### config.mk
export PLATFORM = asap7
export DESIGN_NAME = mips_mc_ctrl
export DESIGN_NICKNAME = d
export VERILOG_FILES = /design/src/rtl/mips_ctrl_pkg.sv /design/src/rtl/mem_wait_timer.sv /design/src/rtl/mips_mc_ctrl.sv
export SDC_FILE = /design/constraint.sdc
export NUM_CORES = 1
export LEC_CHECK = 0
export ABC_AREA = 1
export BUFFER_PORTS_ARGS = -buffer_cell BUFx4_ASAP7_75t_R
export CAP_MARGIN = 5
export CORE_MARGIN = 0.5
export CORE_UTILIZATION = 53
export CORNER = BC
export DETAILED_ROUTE_END_ITERATION = 10
export PLACE_DENSITY_LB_ADDON = 0.1
export SLEW_MARGIN = 20
export SYNTH_ARGS = -nofsm -noshare
export SYNTH_HDL_FRONTEND = slang
export SYNTH_SLANG_ARGS = --single-unit
### constraint.sdc
# times in ps, capacitances in fF
create_clock -name clk -period 170 [get_ports clk]
set_clock_uncertainty 5 [all_clocks]
set_input_delay 17 -clock clk [delete_from_list [all_inputs] [get_ports clk]]
set_output_delay 17 -clock clk [all_outputs]
set_load 2 [all_outputs]
### src/rtl/mips_ctrl_pkg.sv
// Shared encodings for the multicycle MIPS control FSM.
// State enum, opcode/pc_src/ALU encodings and the wait-state predicate.
package mips_ctrl_pkg;

  typedef enum logic [3:0] {
    FETCH,
    DECODE,
    MEMADR,
    MEMRD,
    MEMWB,
    MEMWR,
    EXEC,
    ALUWB,
    ADDIEX,
    ADDIWB,
    BRANCH,
    JUMP
  } state_e;

  localparam logic [5:0] OP_R    = 6'b000000;
  localparam logic [5:0] OP_LW   = 6'b100011;
  localparam logic [5:0] OP_SW   = 6'b101011;
  localparam logic [5:0] OP_BEQ  = 6'b000100;
  localparam logic [5:0] OP_ADDI = 6'b001000;
  localparam logic [5:0] OP_J    = 6'b000010;

  localparam logic [1:0] PCS_INC = 2'b00;
  localparam logic [1:0] PCS_BR  = 2'b01;
  localparam logic [1:0] PCS_JMP = 2'b10;

  localparam logic [1:0] ALU_ADD   = 2'b00;
  localparam logic [1:0] ALU_SUB   = 2'b01;
  localparam logic [1:0] ALU_FUNCT = 2'b10;

  localparam logic [1:0] SRCB_RT  = 2'b00;
  localparam logic [1:0] SRCB_ONE = 2'b01;
  localparam logic [1:0] SRCB_IMM = 2'b10;

  function automatic logic is_wait_state(input state_e s);
    return (s == FETCH) || (s == MEMRD) || (s == MEMWR);
  endfunction

endpackage

### src/rtl/mem_wait_timer.sv
// Counts consecutive memory-wait cycles; expire flags the last allowed cycle without ready.
// Combinational expire, counter updates next edge; no backpressure of its own.
module mem_wait_timer #(
  parameter int TIMEOUT_CYCLES = 16
) (
  input  logic clk,
  input  logic rst,
  input  logic in_wait,
  input  logic ready,
  input  logic clear,
  output logic expire
);

  localparam int CNT_W = (TIMEOUT_CYCLES > 1) ? $clog2(TIMEOUT_CYCLES) : 1;
  localparam logic [CNT_W-1:0] CNT_LAST = CNT_W'(TIMEOUT_CYCLES - 1);

  logic [CNT_W-1:0] cnt_q, cnt_d;

  assign expire = in_wait && !ready && (cnt_q == CNT_LAST);

  always_comb begin
    cnt_d = cnt_q;
    if (clear || ready || expire || !in_wait) begin
      cnt_d = '0;
    end else begin
      cnt_d = cnt_q + CNT_W'(1);
    end
  end

  always_ff @(posedge clk) begin
    if (rst) begin
      cnt_q <= '0;
    end else begin
      cnt_q <= cnt_d;
    end
  end

endmodule

### src/rtl/mips_mc_ctrl.sv
// Multicycle MIPS control FSM: Moore strobes per state, memory waits bounded by a timeout.
// R/ADDI/SW 4 cycles, LW 5, BEQ/J 3 with mem_ready high; stalls in FETCH/MEMRD/MEMWR on !mem_ready.
module mips_mc_ctrl
  import mips_ctrl_pkg::*;
#(
  parameter int TIMEOUT_CYCLES = 16
) (
  input  logic       clk,
  input  logic       rst,
  input  logic [5:0] opcode,
  input  logic       zero,
  input  logic       mem_ready,
  output logic       pc_we,
  output logic [1:0] pc_src,
  output logic       ir_we,
  output logic       mem_re,
  output logic       mem_we,
  output logic       iord,
  output logic       reg_we,
  output logic       reg_dst,
  output logic       mem_to_reg,
  output logic       alu_src_a,
  output logic [1:0] alu_src_b,
  output logic [1:0] alu_op,
  output logic       retire,
  output logic       illegal,
  output logic       bus_err
);

  state_e state_q, state_d;
  logic   wait_exp;

  mem_wait_timer #(
    .TIMEOUT_CYCLES(TIMEOUT_CYCLES)
  ) u_timer (
    .clk    (clk),
    .rst    (rst),
    .in_wait(is_wait_state(state_q)),
    .ready  (mem_ready),
    .clear  (state_d != state_q),
    .expire (wait_exp)
  );

  always_ff @(posedge clk) begin
    if (rst) begin
      state_q <= FETCH;
    end else begin
      state_q <= state_d;
    end
  end

  always_comb begin
    state_d    = state_q;
    pc_we      = 1'b0;
    pc_src     = PCS_INC;
    ir_we      = 1'b0;
    mem_re     = 1'b0;
    mem_we     = 1'b0;
    iord       = 1'b0;
    reg_we     = 1'b0;
    reg_dst    = 1'b0;
    mem_to_reg = 1'b0;
    alu_src_a  = 1'b0;
    alu_src_b  = SRCB_RT;
    alu_op     = ALU_ADD;
    retire     = 1'b0;
    illegal    = 1'b0;
    bus_err    = 1'b0;
    // Reset wins over everything, so an interrupted access never reports an error.
    if (!rst) begin
      unique case (state_q)
        FETCH: begin
          mem_re    = 1'b1;
          alu_src_b = SRCB_ONE;
          if (mem_ready) begin
            ir_we   = 1'b1;
            pc_we   = 1'b1;
            state_d = DECODE;
          end else if (wait_exp) begin
            bus_err = 1'b1;
          end
        end
        DECODE: begin
          unique case (opcode)
            OP_LW, OP_SW: state_d = MEMADR;
            OP_R:         state_d = EXEC;
            OP_ADDI:      state_d = ADDIEX;
            OP_BEQ:       state_d = BRANCH;
            OP_J:         state_d = JUMP;
            default: begin
              illegal = 1'b1;
              state_d = FETCH;
            end
          endcase
        end
        MEMADR: begin
          alu_src_a = 1'b1;
          alu_src_b = SRCB_IMM;
          if (opcode == OP_LW)      state_d = MEMRD;
          else if (opcode == OP_SW) state_d = MEMWR;
          else                      state_d = FETCH;
        end
        MEMRD: begin
          mem_re = 1'b1;
          iord   = 1'b1;
          if (mem_ready) begin
            state_d = MEMWB;
          end else if (wait_exp) begin
            bus_err = 1'b1;
            state_d = FETCH;
          end
        end
        MEMWB: begin
          reg_we     = 1'b1;
          mem_to_reg = 1'b1;
          retire     = 1'b1;
          state_d    = FETCH;
        end
        MEMWR: begin
          mem_we = 1'b1;
          iord   = 1'b1;
          if (mem_ready) begin
            retire  = 1'b1;
            state_d = FETCH;
          end else if (wait_exp) begin
            bus_err = 1'b1;
            state_d = FETCH;
          end
        end
        EXEC: begin
          alu_src_a = 1'b1;
          alu_op    = ALU_FUNCT;
          state_d   = ALUWB;
        end
        ALUWB: begin
          reg_we  = 1'b1;
          reg_dst = 1'b1;
          retire  = 1'b1;
          state_d = FETCH;
        end
        ADDIEX: begin
          alu_src_a = 1'b1;
          alu_src_b = SRCB_IMM;
          state_d   = ADDIWB;
        end
        ADDIWB: begin
          reg_we  = 1'b1;
          retire  = 1'b1;
          state_d = FETCH;
        end
        BRANCH: begin
          alu_src_a = 1'b1;
          alu_op    = ALU_SUB;
          pc_src    = PCS_BR;
          pc_we     = zero;
          retire    = 1'b1;
          state_d   = FETCH;
        end
        JUMP: begin
          pc_src  = PCS_JMP;
          pc_we   = 1'b1;
          retire  = 1'b1;
          state_d = FETCH;
        end
        default: state_d = FETCH;
      endcase
    end
  end

endmodule
### asap7_excerpts/config.mk
# From asap7/config.mk (excerpt)
# The design's config.mk overrides what is set with ?=.
export DONT_USE_CELLS          = *x1p*_ASAP7* *xp*_ASAP7*
export DONT_USE_CELLS          += SDF* ICG*
export IO_PLACER_H             ?= M4
export IO_PLACER_V             ?= M5
export PLACE_DENSITY ?= 0.60
export MIN_ROUTING_LAYER       ?= M2
export MIN_CLK_ROUTING_LAYER   ?= M4
export MAX_ROUTING_LAYER       ?= M7
### asap7_excerpts/tech.lef
# From asap7/lef/asap7_tech_1x_201209.lef (excerpt)
LAYER M2
  TYPE ROUTING ;
  DIRECTION HORIZONTAL ;
  WIDTH 0.018 ;
  PITCH 0.045 0.036 ;
END M2
LAYER M3
  TYPE ROUTING ;
  DIRECTION VERTICAL ;
  PITCH 0.036 ;
  WIDTH 0.018 ;
END M3
LAYER M4
  TYPE ROUTING ;
  DIRECTION HORIZONTAL ;
  PITCH 0.048 ;
  WIDTH 0.024 ;
END M4
LAYER M5
  TYPE ROUTING ;
  DIRECTION VERTICAL ;
  PITCH 0.048 ;
  WIDTH 0.024 ;
END M5
LAYER M6
  TYPE ROUTING ;
  DIRECTION HORIZONTAL ;
  PITCH 0.064 ;
  WIDTH 0.032 ;
END M6
LAYER M7
  TYPE ROUTING ;
  DIRECTION VERTICAL ;
  PITCH 0.064 ;
  WIDTH 0.032 ;
  TYPE ROUTING ;
  DIRECTION VERTICAL ;
END M7
# From asap7/lef/asap7sc7p5t_28_R_1x_220121a.lef (excerpt)
SITE asap7sc7p5t
  CLASS CORE ;
  SIZE 0.054 BY 0.270 ;
END asap7sc7p5t
### asap7_excerpts/setRC.tcl
# From asap7/setRC.tcl (excerpt)
# kohm/um and fF/um, for estimates until the routed wires are extracted.
set_layer_rc -layer M2 -resistance 4.62311E-02 -capacitance 1.84542E-01
set_layer_rc -layer M3 -resistance 3.63251E-02 -capacitance 1.53955E-01
set_layer_rc -layer M4 -resistance 2.03083E-02 -capacitance 1.89434E-01
set_layer_rc -layer M5 -resistance 1.93005E-02 -capacitance 1.71593E-01
set_layer_rc -layer M6 -resistance 1.18619E-02 -capacitance 1.76146E-01
set_layer_rc -layer M7 -resistance 1.25311E-02 -capacitance 1.47030E-01
set_wire_rc -signal -resistance 3.23151E-02 -capacitance 1.73323E-01
set_wire_rc -clock -resistance 5.13971E-02 -capacitance 1.44549E-01
### asap7_excerpts/cells.lib
/* An excerpt, not the whole library; the values are those that the flow read. It holds, for a
   selection of cell families, the type with the most instances after synthesis (run 1). Some cells
   of the worst setup path after layout (run 1) are included. Delay tables are given for some arcs
   of that path, cut to the rows and columns near its slews and loads. Further tables are examples,
   with their first few index points only. All files have the units and conditions of the first.
   Other cells, attributes and tables are omitted. */
/* asap7/lib/NLDM/asap7sc7p5t_AO_RVT_FF_nldm_211120.lib.gz */
library (asap7sc7p5t_AO_RVT_FF_nldm_211120) {
  delay_model : table_lookup;
  capacitive_load_unit (1,ff);
  leakage_power_unit : "1pW";
  time_unit : "1ps";
  voltage_unit : "1V";
  nom_temperature : 0;
  nom_voltage : 0.77;
  operating_conditions (PVT_0P77V_0C) {
    process : 1;
    temperature : 0;
    voltage : 0.77;
  }
  cell (AOI21x1_ASAP7_75t_R) {
    area : 0.11664;
    leakage_power () {
      value : 80.7926;
    }
    pin (Y) {
      direction : output;
      function : "(!A1 * !B) + (!A2 * !B)";
    }
    pin (A1) {
      direction : input;
      capacitance : 1.23979;
    }
    pin (A2) {
      direction : input;
      capacitance : 1.08977;
    }
    pin (B) {
      direction : input;
      capacitance : 1.24162;
    }
  }
}
/* asap7/lib/NLDM/asap7sc7p5t_INVBUF_RVT_FF_nldm_220122.lib.gz */
library (asap7sc7p5t_INVBUF_RVT_FF_nldm_211120) {
  lu_table_template (delay_template_7x7_x1) {
    variable_1 : input_net_transition;
    variable_2 : total_output_net_capacitance;
  }
  cell (BUFx4_ASAP7_75t_R) {
    area : 0.10206;
    pin (Y) {
      direction : output;
      function : "A";
      timing () {
        related_pin : "A";
        timing_sense : positive_unate;
        timing_type : combinational;
        cell_rise (delay_template_7x7_x1) {
          index_1 ("5, 10");
          index_2 ("2.88, 5.76");
          values ( \
            "17.9418, 20.6091", \
            "19.4929, 22.2241" \
          );
        }
      }
    }
    pin (A) {
      direction : input;
      capacitance : 0.581966;
    }
  }
  cell (INVx1_ASAP7_75t_R) {
    area : 0.04374;
    leakage_power () {
      value : 32.6162;
    }
    pin (Y) {
      direction : output;
      function : "!A";
    }
    pin (A) {
      direction : input;
      capacitance : 0.683716;
    }
  }
  cell (INVx2_ASAP7_75t_R) {
    area : 0.05832;
    pin (Y) {
      direction : output;
      function : "!A";
      timing () {
        related_pin : "A";
        timing_sense : negative_unate;
        timing_type : combinational;
        cell_rise (delay_template_7x7_x1) {
          index_1 ("20, 40");
          index_2 ("1.44, 2.88, 5.76");
          values ( \
            "8.25895, 11.2629, 15.8389", \
            "10.978, 14.9511, 21.1601" \
          );
        }
      }
    }
    pin (A) {
      direction : input;
      capacitance : 1.32045;
    }
  }
}
/* asap7/lib/NLDM/asap7sc7p5t_SIMPLE_RVT_FF_nldm_211120.lib.gz */
library (asap7sc7p5t_SIMPLE_RVT_FF_nldm_250407) {
  lu_table_template (delay_template_7x7) {
    variable_1 : input_net_transition;
    variable_2 : total_output_net_capacitance;
  }
  power_lut_template (power_template_7x7) {
    variable_1 : input_transition_time;
    variable_2 : total_output_net_capacitance;
  }
  cell (NAND2x1_ASAP7_75t_R) {
    area : 0.08748;
    cell_leakage_power : 73.0228;
    leakage_power () {
      value : 73.0228;
    }
    pin (Y) {
      direction : output;
      function : "(!A) + (!B)";
    }
    pin (A) {
      direction : input;
      capacitance : 1.07898;
    }
    pin (B) {
      direction : input;
      capacitance : 1.08055;
    }
  }
  cell (NAND2x2_ASAP7_75t_R) {
    area : 0.1458;
    pin (Y) {
      direction : output;
      function : "(!A) + (!B)";
      timing () {
        related_pin : "B";
        timing_sense : negative_unate;
        timing_type : combinational;
        cell_fall (delay_template_7x7) {
          index_1 ("10, 20, 40");
          index_2 ("2.88, 5.76");
          values ( \
            "8.18775, 11.2237", \
            "10.1078, 13.9841", \
            "12.4305, 17.5801" \
          );
        }
      }
    }
    pin (A) {
      direction : input;
      capacitance : 2.09909;
    }
    pin (B) {
      direction : input;
      capacitance : 2.22176;
    }
  }
  cell (NOR2x1_ASAP7_75t_R) {
    area : 0.08748;
    cell_leakage_power : 45.8729;
    leakage_power () {
      value : 45.8729;
    }
    pin (Y) {
      direction : output;
      function : "(!A * !B)";
      timing () {
        related_pin : "B";
        timing_sense : negative_unate;
        timing_type : combinational;
        cell_rise (delay_template_7x7) {
          index_1 ("10, 20");
          index_2 ("0.72, 1.44");
          values ( \
            "7.35075, 9.4301", \
            "9.11875, 11.9025" \
          );
        }
      }
      internal_power () {
        related_pin : "B";
        rise_power (power_template_7x7) {
          index_1 ("5, 10");
          index_2 ("0.72, 1.44, 2.88");
          values ( \
            "0.582777, 0.596245, 0.607077", \
            "0.567803, 0.578972, 0.593691" \
          );
        }
      }
    }
    pin (A) {
      direction : input;
      capacitance : 1.08944;
    }
    pin (B) {
      direction : input;
      capacitance : 1.10419;
    }
  }
  cell (OR3x1_ASAP7_75t_R) {
    area : 0.08748;
    pin (Y) {
      direction : output;
      function : "(A) + (B) + (C)";
      timing () {
        related_pin : "C";
        timing_sense : positive_unate;
        timing_type : combinational;
        cell_fall (delay_template_7x7) {
          index_1 ("10, 20, 40");
          index_2 ("0.72, 1.44");
          values ( \
            "20.6325, 23.1986", \
            "22.3352, 24.8895", \
            "24.8863, 27.5249" \
          );
        }
      }
    }
    pin (A) {
      direction : input;
      capacitance : 0.653695;
    }
    pin (B) {
      direction : input;
      capacitance : 0.613187;
    }
    pin (C) {
      direction : input;
      capacitance : 0.646268;
    }
  }
}
/* asap7/lib/NLDM/asap7sc7p5t_SEQ_RVT_FF_nldm_220123.lib */
library (asap7sc7p5t_SEQ_RVT_FF_nldm_220123) {
  lu_table_template (delay_template_7x7) {
    variable_1 : input_net_transition;
    variable_2 : total_output_net_capacitance;
  }
  power_lut_template (passive_power_template_7x1) {
    variable_1 : input_transition_time;
  }
  cell (DFFHQNx1_ASAP7_75t_R) {
    area : 0.2916;
    leakage_power () {
      value : 150.698;
    }
    pin (QN) {
      direction : output;
      function : "IQN";
    }
    pin (CLK) {
      direction : input;
      capacitance : 0.52201;
      internal_power () {
        when : "(!D * !QN)";
        fall_power (passive_power_template_7x1) {
          index_1 ("5, 10");
          values ( \
            "0.729938, 0.724046" \
          );
        }
      }
    }
    pin (D) {
      direction : input;
      capacitance : 0.62135;
    }
    ff (IQN,IQNN) {
      clocked_on : "CLK";
      next_state : "!D";
    }
  }
  cell (DFFHQNx2_ASAP7_75t_R) {
    area : 0.30618;
    pin (QN) {
      direction : output;
      function : "IQN";
      timing () {
        related_pin : "CLK";
        timing_sense : non_unate;
        timing_type : rising_edge;
        cell_fall (delay_template_7x7) {
          index_1 ("10, 20, 40");
          index_2 ("5.76, 11.52");
          values ( \
            "52.0612, 61.8517", \
            "54.794, 64.5851", \
            "58.7419, 68.5314" \
          );
        }
      }
    }
    pin (CLK) {
      direction : input;
      capacitance : 0.521959;
    }
    pin (D) {
      direction : input;
      capacitance : 0.621553;
    }
    ff (IQN,IQNN) {
      clocked_on : "CLK";
      next_state : "!D";
    }
  }
}
======== Use of the excerpt's cells after synthesis (run 1) ========
cells by type
  cell type         number  total area (um^2)
  NOR2x1            27      2.362
  INVx1             18      0.787
  AOI21x1           12      1.400
  NAND2x1           11      0.962
  DFFHQNx1          8       2.333
  NAND2x2           5       0.729
  INVx2             2       0.117
  OR3x1             1       0.087
  other types (18)  40      4.797
  all cells         124     13.574

======== Cell delays on the worst setup path of the routed design (run 1) ========
Loads are pin plus wire capacitance. Wire resistance can move a delay away from a plain table lookup.
launch
  path type ............................... register to output
  clock arrival at the launching flip-flop .. 28.0 ps
arcs
  cell type  arc        edges         input wire delay (ps)  slew at the input (ps)  load capacitance (fF)  cell delay (ps)
  DFFHQNx2   CLK to QN  rise to fall  0.0                    11.9                    5.78                   52.4
  INVx2      A to Y     fall to rise  0.5                    29.1                    2.26                   11.4
  NAND2x2    B to Y     rise to fall  0.2                    13.9                    3.50                   9.6
  OR2x4      B to Y     fall to fall  0.3                    12.7                    3.50                   25.8
  OR3x1      C to Y     fall to fall  0.3                    11.7                    1.29                   22.9
  NOR2x1     B to Y     fall to rise  0.1                    11.5                    0.73                   7.6
  BUFx4      A to Y     rise to rise  0.0                    9.4                     2.07                   18.5
end of the path
  arrival time ............................ 177.8 ps
  required time ........................... 148.0 ps
  path slack .............................. -29.8 ps

==> summary.md, run 1 <==
| Metric | Value |
|---|---|
| Uppermost routed layer | `M5` |
| Max-slew violation count | `0` |
| Max Cap Viol | `0` |
| Routability cong. | `between 0.5 and 0.6` |
| CP Class | `reg2out` |
| Die X | `slightly above 6 um` |
| Synth top area cells | `NOR2x1 17%, DFFHQNx1 17%, AOI21x1 10%, NAND2x1 7.1%, NOR3x1 7.1%` |
| Slew at the pin with the worst max-slew slack | `slightly below 40 ps` |
| Register bit total from synthesis | `8` |
| Site Rows | `18` |
| Via count | `1,162` |
| Yosys cell types | `26` |
| Maximum vdd drop | `0.00371 V` |
| Cell Area, Placed | `18.3 um^2` |
| XOR/XNOR Fraction of Synth Area | `about 2.4%` |
| Fillers | `107` |
| Synthesized netlist cell count | `~120` |
| PortBufs | `27` |
| Fmax | `about 5000 MHz` |
| Syn_nets | `approximately 130` |
| Setup WS pre-CTS | `-3.83 ps` |
| H-tree Lvls | `1` |
| Leading area contributor after synthesis | `NOR2x1` |
| Failing checks | `negative setup slack` |
| Largest net degree at the start of global routing | `9` |
| CTS tree | `built` |
| Crit path DAT | `178 ps` |
| Final nets | `188` |
| Gate power share | `around a third` |
| Mean area per synthesized cell | `between 0.1 and 0.15 um^2` |
| Finished Cell Area | `20.5 um^2` |
| Int Power | `approximately 140 uW` |
| Startpoint Class | `flop` |
| Die ar. | `roughly 37 um^2` |
| # diodes | `0` |
| Post-route ant nets | `0` |
| CTS Buffer Depth | `2` |
| Clock sink count | `8` |
| Switching Power | `about 63 uW` |
| Clock power share | `29.1%` |
| Core area | `between 20 and 25 um^2` |
| Slew margin rel. | `between 80% and 90%` |
| First-pass GRT wire length | `about 440 um` |
| Status | `finished with violations` |
| Area of the multi-input gates | `slightly above 10 um^2` |
| Worst Setup End Kind | `output port` |
| CP max FO | `4` |
| Detailed Route Iter0 Violations | `10` |
| Worst setup margin | `-29.8 ps` |
| Sequential Area | `between 2 and 2.5 um^2` |
| Area fraction in compound gates after synthesis | `19.3%` |
| Final min period | `200 ps` |
| Wire length per cell after detailed routing | `between 1 and 1.5 um` |
| Worst skew pair latency | `28 ps` |
| Final Hold Fails | `0` |
| TritonCTS Buffers | `3` |
| RSZ-0062 raised after global routing | `yes` |
| Commonest non-fill, non-tap cell in the layout | `NOR2x1` |
| Sequential share of the synthesized area | `between 10% and 20%` |
| M3 wire len | `~140 um` |
| Vias in the first global route | `roughly 1,100` |
| Synthesis Warnings | `1` |
| Synth Cell Area | `between 10 and 15 um^2` |
| Layout cell share with drive strength beyond 1 | `around 47%` |
| Final wirelength | `around 270 um` |
| Final setup violation count | `21` |
| Boundary Pins | `28` |
| Initial Util | `56.2%` |
| Detail Placement HPWL | `between 200 and 250 um` |
| Initial DRT Pass Iterations | `2` |
| M4 routed WL | `17 um` |
| Number of vias per cell | `between 5 and 6` |
| Adder-cell share of the synthesized area | `0%` |
| Leakage | `0.0160 uW` |
| Tcrit/Tclk final | `118%` |
| Main combinational cell family by area after synthesis | `simple AND/OR/NAND/NOR gates` |
| Total GRT Usage | `about a tenth` |
| Hold Path Class | `in2reg` |
| Area delta synth->final | `50.8%` |
| Worst path required time | `148 ps` |
| Reg power frac | `a little under two fifths` |
| Clk pin slew, worst setup/hold paths | `approximately 13 ps` |
| Root buffer cell | `BUFx2` |
| M2 Wirelength | `about 100 um` |
| Most frequent cells in the layout | `25 x NOR2x1, 19 x BUFx3, 17 x INVx1` |
| Yosys top cell area share | `between 15 and 20%` |
| PwrDens | `~9700 nW/um^2` |
| Grt ovf | `0` |
| DRC Markers | `0` |
| Sw frac | `a little under a third` |
| R2r setup slk | `-6 ps` |
| Simple-gate share of the synthesized area | `between 50% and 60%` |
| Die height | `6.06 um` |
## critical path, stage by stage, from the launching register on
cell	delay, ps
DFFHQNx2	52
INVx2	11
NAND2x2	10
OR2x4	26
OR3x1	23
NOR2x1	8
BUFx4	18
## flip-flops by register name (all words and copies together), names as in the netlist
signal,count
state_q,4
u_timer.cnt_q,4
## cell type report
| type | instances | share of cell area (%) |
|---|---|---|
| clock buffer | 4 | 1.42 |
| inverter | 21 | 4.91 |
| multi-input combinational | 92 | 49.9 |
| sequential | 8 | 11.6 |
| tap | 36 | 5.13 |
| timing repair buffer | 52 | 27.0 |
## power by group through the flow
stage / clock network (uW) / logic, uW / registers (uW)
after floorplan: 0 / 35.1 / 77.7
after global placement: 0 / 58.9 / 77.8
after detailed placement: 0 / 59.6 / 77.9
after CTS: 57.5 / 62.6 / 76.0
after global routing: 60.4 / 67.0 / 76.0
final: 57.6 / 64.8 / 75.9
## timing repair
item                                    CTS  global route
endpoints found under the setup margin   18            22
gates resized for setup                  17            11
setup buffers                             9             4
hold endpoints to repair                  0             1
pin swaps                                11             6
hold buffers                              0             1
## final timing paths
path,cells past startpoint,to,startpoint
worst max-delay path,6,illegal,state_q[0]
worst min-delay path,2,state_q[2],rst
worst max register to register,9,state_q[0],state_q[2]
worst min register to register,3,u_timer.cnt_q[3],u_timer.cnt_q[3]
## metrics by stage
step,cells,total power [uW],TNS (ps),hold slack (ps),utilization (%)
2_1_floorplan,124,113,0,23.4,-
5_1_grt,213,203,-490,-0.0376,84.8
3_3_place_gp,197,137,-0.213,30.3,75.8
6_report,213,198,-376,0.988,84.8
3_5_place_dp,197,137,-4.04,30.4,75.8
4_1_cts,209,196,-353,0.104,81.9
## synth_stat cells, drive strengths merged
library cell and count:
AND2 5, AND3 4, AND4 2, AO21 2
AOI21 12, BUF 3, DFFHQN 8, INV 21
NAND2 16, NAND3 3, NOR2 27, NOR3 6
OA21 2, OA22 1, OAI21 6, OR2 3
OR3 1, XNOR2 1, XOR2 1
## cell families after synthesis
group | count (synthesis)
simple gates | 67
flops | 8
compound gates | 23
buf+inv | 24
xor+xnor | 2
## per-layer routing
metal  vias to the layer above  global-route usage [%]
M5                           0                    4.32
M6                           0                       0
M1                         495                       -
M3                          54                    21.9
M4                          13                    2.16
M7                           -                       0
M2                         600                    19.3
No activity file was read; power rests on OpenSTA's default activity.
==> run 2, diff against run 1 <==
--- a/config.mk
+++ b/config.mk
@@ -14,4 +14,5 @@
 export DETAILED_ROUTE_END_ITERATION = 10
 export PLACE_DENSITY_LB_ADDON = 0.1
+export SKIP_CTS_REPAIR_TIMING = 1
 export SLEW_MARGIN = 20
 export SYNTH_ARGS = -nofsm -noshare
--- a/constraint.sdc
+++ b/constraint.sdc
@@ -4,3 +4,3 @@
 set_input_delay 17 -clock clk [delete_from_list [all_inputs] [get_ports clk]]
 set_output_delay 17 -clock clk [all_outputs]
-set_load 2 [all_outputs]
+set_load 5 [all_outputs]
==> summary.md, run 2 (same netlist as run 1, synthesis figures left out) <==
| Metric | Value |
|---|---|
| Die ar. | `36.7 um^2 (unchanged)` |
| CP Class | `reg2out` |
| Reg power frac | `37.0% (-1.3 points)` |
| Via count | `1,120 (-3.6%)` |
| Worst path bufs/invs | `2 (unchanged)` |
| DRC Markers | `0 (unchanged)` |
| First-pass GRT wire length | `428 um (-2.9%)` |
| Total GRT Usage | `9.54% (-0.29 points)` |
| Worst setup margin | `-33.6 ps (-3.81 ps)` |
| Int Power | `138 uW (+1.8%)` |
| Hold Path Class | `in2reg` |
| Hold slack | `19.7 ps (+18.7 ps)` |
| TritonCTS Buffers | `3 (unchanged)` |
| Final setup violation count | `21 (unchanged)` |
| Routability cong. | `0.494 (-2.5%)` |
| Hold endpoint | `state_q[2]` |
| CP max FO | `4 (unchanged)` |
| Boundary Pins | `28 (unchanged)` |
| Number of vias per cell | `5.33 (-2.2%)` |
| Instance count on the critical path | `6 (unchanged)` |
| Slew at the pin with the worst max-slew slack | `44.0 ps (+4.74 ps)` |
| Most frequent cells in the layout | `22 x NOR2x1, 19 x BUFx4, 17 x BUFx3` |
| Post-route ant nets | `0 (unchanged)` |
| Util after Layout | `85.0% (+0.18 points)` |
| Status | `finished with violations` |
| Die height | `6.06 um (unchanged)` |
| Final nets | `185 (-1.6%)` |
| Gate power share | `34.9% (+2.2 points)` |
| PwrDens | `10,000 nW/um^2 (+3.5%)` |
| Root buffer cell | `BUFx2` |
| Clk pin slew, worst setup/hold paths | `13 ps (about the same)` |
| Top Family by Delay on Critical Path | `simple AND/OR/NAND/NOR gates` |
| Slew margin rel. | `86.2% (-1.5 points)` |
| Detail Placement HPWL | `229 um (+5.9%)` |
| Worst r2r dst | `state_q[1]` |
| H-tree Lvls | `1 (unchanged)` |
| Hold wc startpoint | `mem_ready` |
| Max Cap Viol | `0 (unchanged)` |
| Core area | `24.1 um^2 (unchanged)` |
| Worst path required time | `148 ps (about the same)` |
| Layout cell share with drive strength beyond 1 | `49.4% (+2.0 points)` |
| Crit-path max cell delay | `44 ps (-9 ps)` |
| Largest registers | `state_q (4), u_timer.cnt_q (4)` |
| Launch point of the worst reg-to-reg path | `state_q[0]` |
| R2r setup slk | `-3 ps (+2 ps)` |
| Reg2Reg Depth | `8 (-1)` |
| Fmax | `4910 MHz (-1.9%)` |
| RSZ-0062 raised after global routing | `yes` |
| Hold path cells | `5 (+3)` |
| Maximum vdd drop | `0.00399 V (+7.6%)` |
| Final wirelength | `261 um (-3.3%)` |
| Detailed Route Iter0 Violations | `19 (+9)` |
| Clock sink count | `8 (unchanged)` |
| CTS Buffer Depth | `2 (unchanged)` |
| Largest net degree at the start of global routing | `9 (unchanged)` |
| Fin cells | `210 (-1.4%)` |
| Setup tns final | `-433 ps (-56.5 ps)` |
| Startpoint Class | `flop` |
| Vias in the first global route | `1,096 (-3.9%)` |
| Commonest non-fill, non-tap cell in the layout | `NOR2x1` |
| # diodes | `0 (unchanged)` |
| Clock power share | `28.0% (-1.1 points)` |
| Worst Setup End Kind | `output port` |
| Initial DRT Pass Iterations | `2 (unchanged)` |
| Slowest cell on the critical path | `DFFHQNx1` |
| Worst skew pair latency | `29 ps (about the same)` |
| Leakage | `0.0159 uW (-0.42%)` |
| Failing checks | `negative setup slack` |
| Crit path DAT | `182 ps (+4 ps)` |
| Post-Place Cells | `203 (+3.0%)` |
| CP Cell Sequence | `BUFx6f -> NOR2x1 -> AND3x1 -> NOR3x1 -> AOI21x1 -> BUFx4` |
| Area delta synth->final | `51.1%` |
| Tcrit/Tclk final | `120% (+2.2 points)` |
| Initial Util | `56.2% (unchanged)` |
| Grt ovf | `0 (unchanged)` |
| PortBufs | `27 (unchanged)` |
| Site Rows | `18 (unchanged)` |
| Wire length per cell after detailed routing | `1.24 um (-2.0%)` |
| Switching Power | `68.1 uW (+8.1%)` |
| Sw frac | `33.1% (+1.3 points)` |
| Max-slew violation count | `0 (unchanged)` |
| Final min period | `204 ps (+3.81 ps)` |
| Final Hold Fails | `0 (unchanged)` |
| Die X | `6.06 um (unchanged)` |
| CTS tree | `built` |
## run 2: cell count changes in the layout (fill, tap and decap cells not counted), sizes merged
cell / before / now
BUF: 56 / 53
## run 2: through the flow
stage               area, um^2  total power [uW]  worst slack [ps]
finish                    20.5               206             -33.6
CTS                       19.2               199             -42.2
global route              20.5               212             -39.3
detailed placement        18.9               143             -8.63
floorplan                 13.7               117             -16.1
global placement          18.9               142             -3.45
## run 2: routing by layer
layer	wire (um)	track usage, %	vias to the layer above	part of all wire [%]
M5	5	3.21	0	1.9
M2	90	17.8	570	34
M1	-	-	489	-
M4	17	2.99	13	6.5
M3	148	22.1	48	57
M7	0	0	-	0
M6	0	0	0	0
## run 2: worst max-delay path by stage
stage,startpoint,endpoint,slack (ps)
after global routing,state_q[1],retire,-39
after detailed placement,state_q[3],alu_src_a,-9
after global placement,state_q[1],bus_err,-3
after floorplan,state_q[2],bus_err,-16
final,state_q[1],retire,-34
after CTS,state_q[3],alu_src_a,-42
## run 2: tightest hold or removal path: cells and delay by family
family	cells	cell delay (ps)
simple gates	2	12
compound gates	2	15
buf+inv	1	19
## run 2: cell type report
cell class,instances,area [um^2]
multi-input combinational,92,10.4
sequential,8,2.38
timing repair buffer,49,5.32
fill,121,3.63
tap,36,1.05
inverter,21,1.05
clock buffer,4,0.292
## run 2: power groups by stage
stage / sequential, uW / combinational (uW) / clock [uW]
global route: 76.2 / 74.4 / 61.3
CTS: 75.9 / 64.9 / 58.4
floorplan: 77.9 / 39.0 / 0
global placement: 78.0 / 64.1 / 0
finish: 76.2 / 71.9 / 57.7
detailed placement: 78.0 / 64.8 / 0
==> run 3, diff against run 2 <==
Settings changed: GPL_ROUTABILITY_DRIVEN set to 0.
Clock period 170 ps to 230 ps, I/O delays scaled along.
==> summary.md, run 3 (same netlist as run 1, synthesis figures left out) <==
| Metric | Value |
|---|---|
| First-pass GRT wire length | `391 um (-8.6%)` |
| Crit-path max cell delay | `56 ps (+12 ps)` |
| Detailed Route Iter0 Violations | `14 (-5)` |
| Startpoint Class | `flop` |
| Instance count on the critical path | `7 (+1)` |
| CTS Buffer Depth | `2 (unchanged)` |
| Fillers | `158 (+31%)` |
| Most frequent cells in the layout | `27 x NOR2x1, 27 x BUFx4, 18 x INVx1` |
| Largest net degree at the start of global routing | `14 (+5)` |
| CTS tree | `built` |
| CP max FO | `6 (+2)` |
| # diodes | `0 (unchanged)` |
| Boundary Pins | `28 (unchanged)` |
| Post-route ant nets | `0 (unchanged)` |
| Area delta synth->final | `28.5%` |
| TritonCTS Buffers | `3 (unchanged)` |
| Hold Path Class | `in2reg` |
| Die height | `6.06 um (unchanged)` |
| Reg2Reg Depth | `7 (-1)` |
| Core area | `24.1 um^2 (unchanged)` |
| Initial Util | `56.2% (unchanged)` |
| Final min period | `223 ps` |
| Vias in the first global route | `1,048 (-4.4%)` |
| Worst path bufs/invs | `3 (+1)` |
| Final Hold Fails | `0 (unchanged)` |
| Status | `finished, final reports clean` |
| Tcrit/Tclk final | `between 90% and 100%` |
| PortBufs | `27 (unchanged)` |
| Finished Cell Area | `17.4 um^2 (-15%)` |
| Clock sink count | `8 (unchanged)` |
| H-tree Lvls | `1 (unchanged)` |
| Final wirelength | `220 um (-16%)` |
| Worst setup margin | `6.71 ps (+40.3 ps)` |
| Grt ovf | `0 (unchanged)` |
| Via count | `1,009 (-9.9%)` |
| Slowest cell on the critical path | `DFFHQNx2` |
| CP Class | `reg2out` |
| Fmax | `approximately 4500 MHz` |
| Setup WS pre-CTS | `29.7 ps (+38.3 ps)` |
| Number of vias per cell | `5.37 (+0.63%)` |
| Worst Setup End Kind | `output port` |
| Die X | `6.06 um (unchanged)` |
| Worst path required time | `202 ps (+54 ps)` |
| Wire length per cell after detailed routing | `1.17 um (-5.8%)` |
| Leakage | `0.0115 uW (-27%)` |
| Cell Area, Placed | `17.2 um^2 (-9.1%)` |
| Total GRT Usage | `8.55% (-0.98 points)` |
| Maximum vdd drop | `0.00275 V (-31%)` |
| Layout cell share with drive strength beyond 1 | `36.2% (-13 points)` |
| Root buffer cell | `BUFx2` |
| Final setup violation count | `0 (-100%)` |
| Final nets | `164 (-11%)` |
| Max-slew violation count | `0 (unchanged)` |
| Crit path DAT | `195 ps (+14 ps)` |
| Die ar. | `36.7 um^2 (unchanged)` |
| Initial DRT Pass Iterations | `2 (unchanged)` |
| CP Cell Sequence | `INVx1 -> NAND2x1 -> NOR2x1 -> NOR2x1 -> INVx1 -> OA21x2 -> BUFx4` |
| Largest registers | `state_q (4), u_timer.cnt_q (4)` |
| Worst skew pair latency | `28 ps (about the same)` |
| PwrDens | `7750 nW/um^2 (-23%)` |
| Slew margin rel. | `86.5% (+0.24 points)` |
| Hold path cells | `2 (-3)` |
| Max Cap Viol | `0 (unchanged)` |
| DRC Markers | `0 (unchanged)` |
| Top Family by Delay on Critical Path | `flip-flops` |
| Site Rows | `18 (unchanged)` |
| Clk pin slew, worst setup/hold paths | `12 ps (about the same)` |
| RSZ-0062 raised after global routing | `no` |
| Slew at the pin with the worst max-slew slack | `43.2 ps (-0.782 ps)` |
| Detail Placement HPWL | `198 um (-14%)` |
## run 3: metrics by stage
step | util [%] | TNS, ps | instances | hold slack [ps] | total power (uW)
after detailed placement | 71.1 | 0 | 185 | 40.6 | 101
after floorplan | - | 0 | 124 | 29.4 | 86.0
after global placement | 71.1 | 0 | 185 | 40.1 | 101
after global routing | 72.2 | 0 | 188 | 11.3 | 140
final | 72.2 | 0 | 188 | 11.1 | 135
after CTS | 72.0 | -1.73 | 188 | 9.39 | 136
## run 3: path summary, 6_finish.rpt
kind                      endpoint              from  slack (ps)
hold / removal          state_q[3]               rst          11
setup reg to reg  u_timer.cnt_q[3]        state_q[2]          61
setup / recovery         alu_src_a        state_q[1]           7
hold reg to reg   u_timer.cnt_q[3]  u_timer.cnt_q[3]          45
## run 3: cell type report
type	instances	area (um^2)	share of cell area (%)
inverters	21	0.991	5.69
repair buffers	28	2.84	16.3
multi-input cells	92	9.96	57.1
well taps	36	1.05	6.02
flip-flops and latches	8	2.38	13.6
clock buffers	3	0.219	1.25
## run 3: per-layer routing
metal  GRT usage [%]  up-vias  wire length (um)
M1                 -      446                 -
M2              16.4      502                76
M3              18.3       49               113
M4              2.87       12                21
M5              4.19        0                 8
M6                 0        0                 0
M7                 0        -                 0
## run 3: worst register-to-register path: cells and delay by family, from the launching register on
kind                   cells  stage delay [ps]
and+or+nand+nor            3               42
buffers and inverters      2               34
AOI/OAI and AO/OA          2               24
DFF                        1               54
## run 3: power breakdown
part           switching [uW]  internal (uW)  leakage, uW
Combinational            25.3           18.0      0.00996
Sequential               1.97           54.2      0.00145
Clock                    18.2           17.5     0.000130
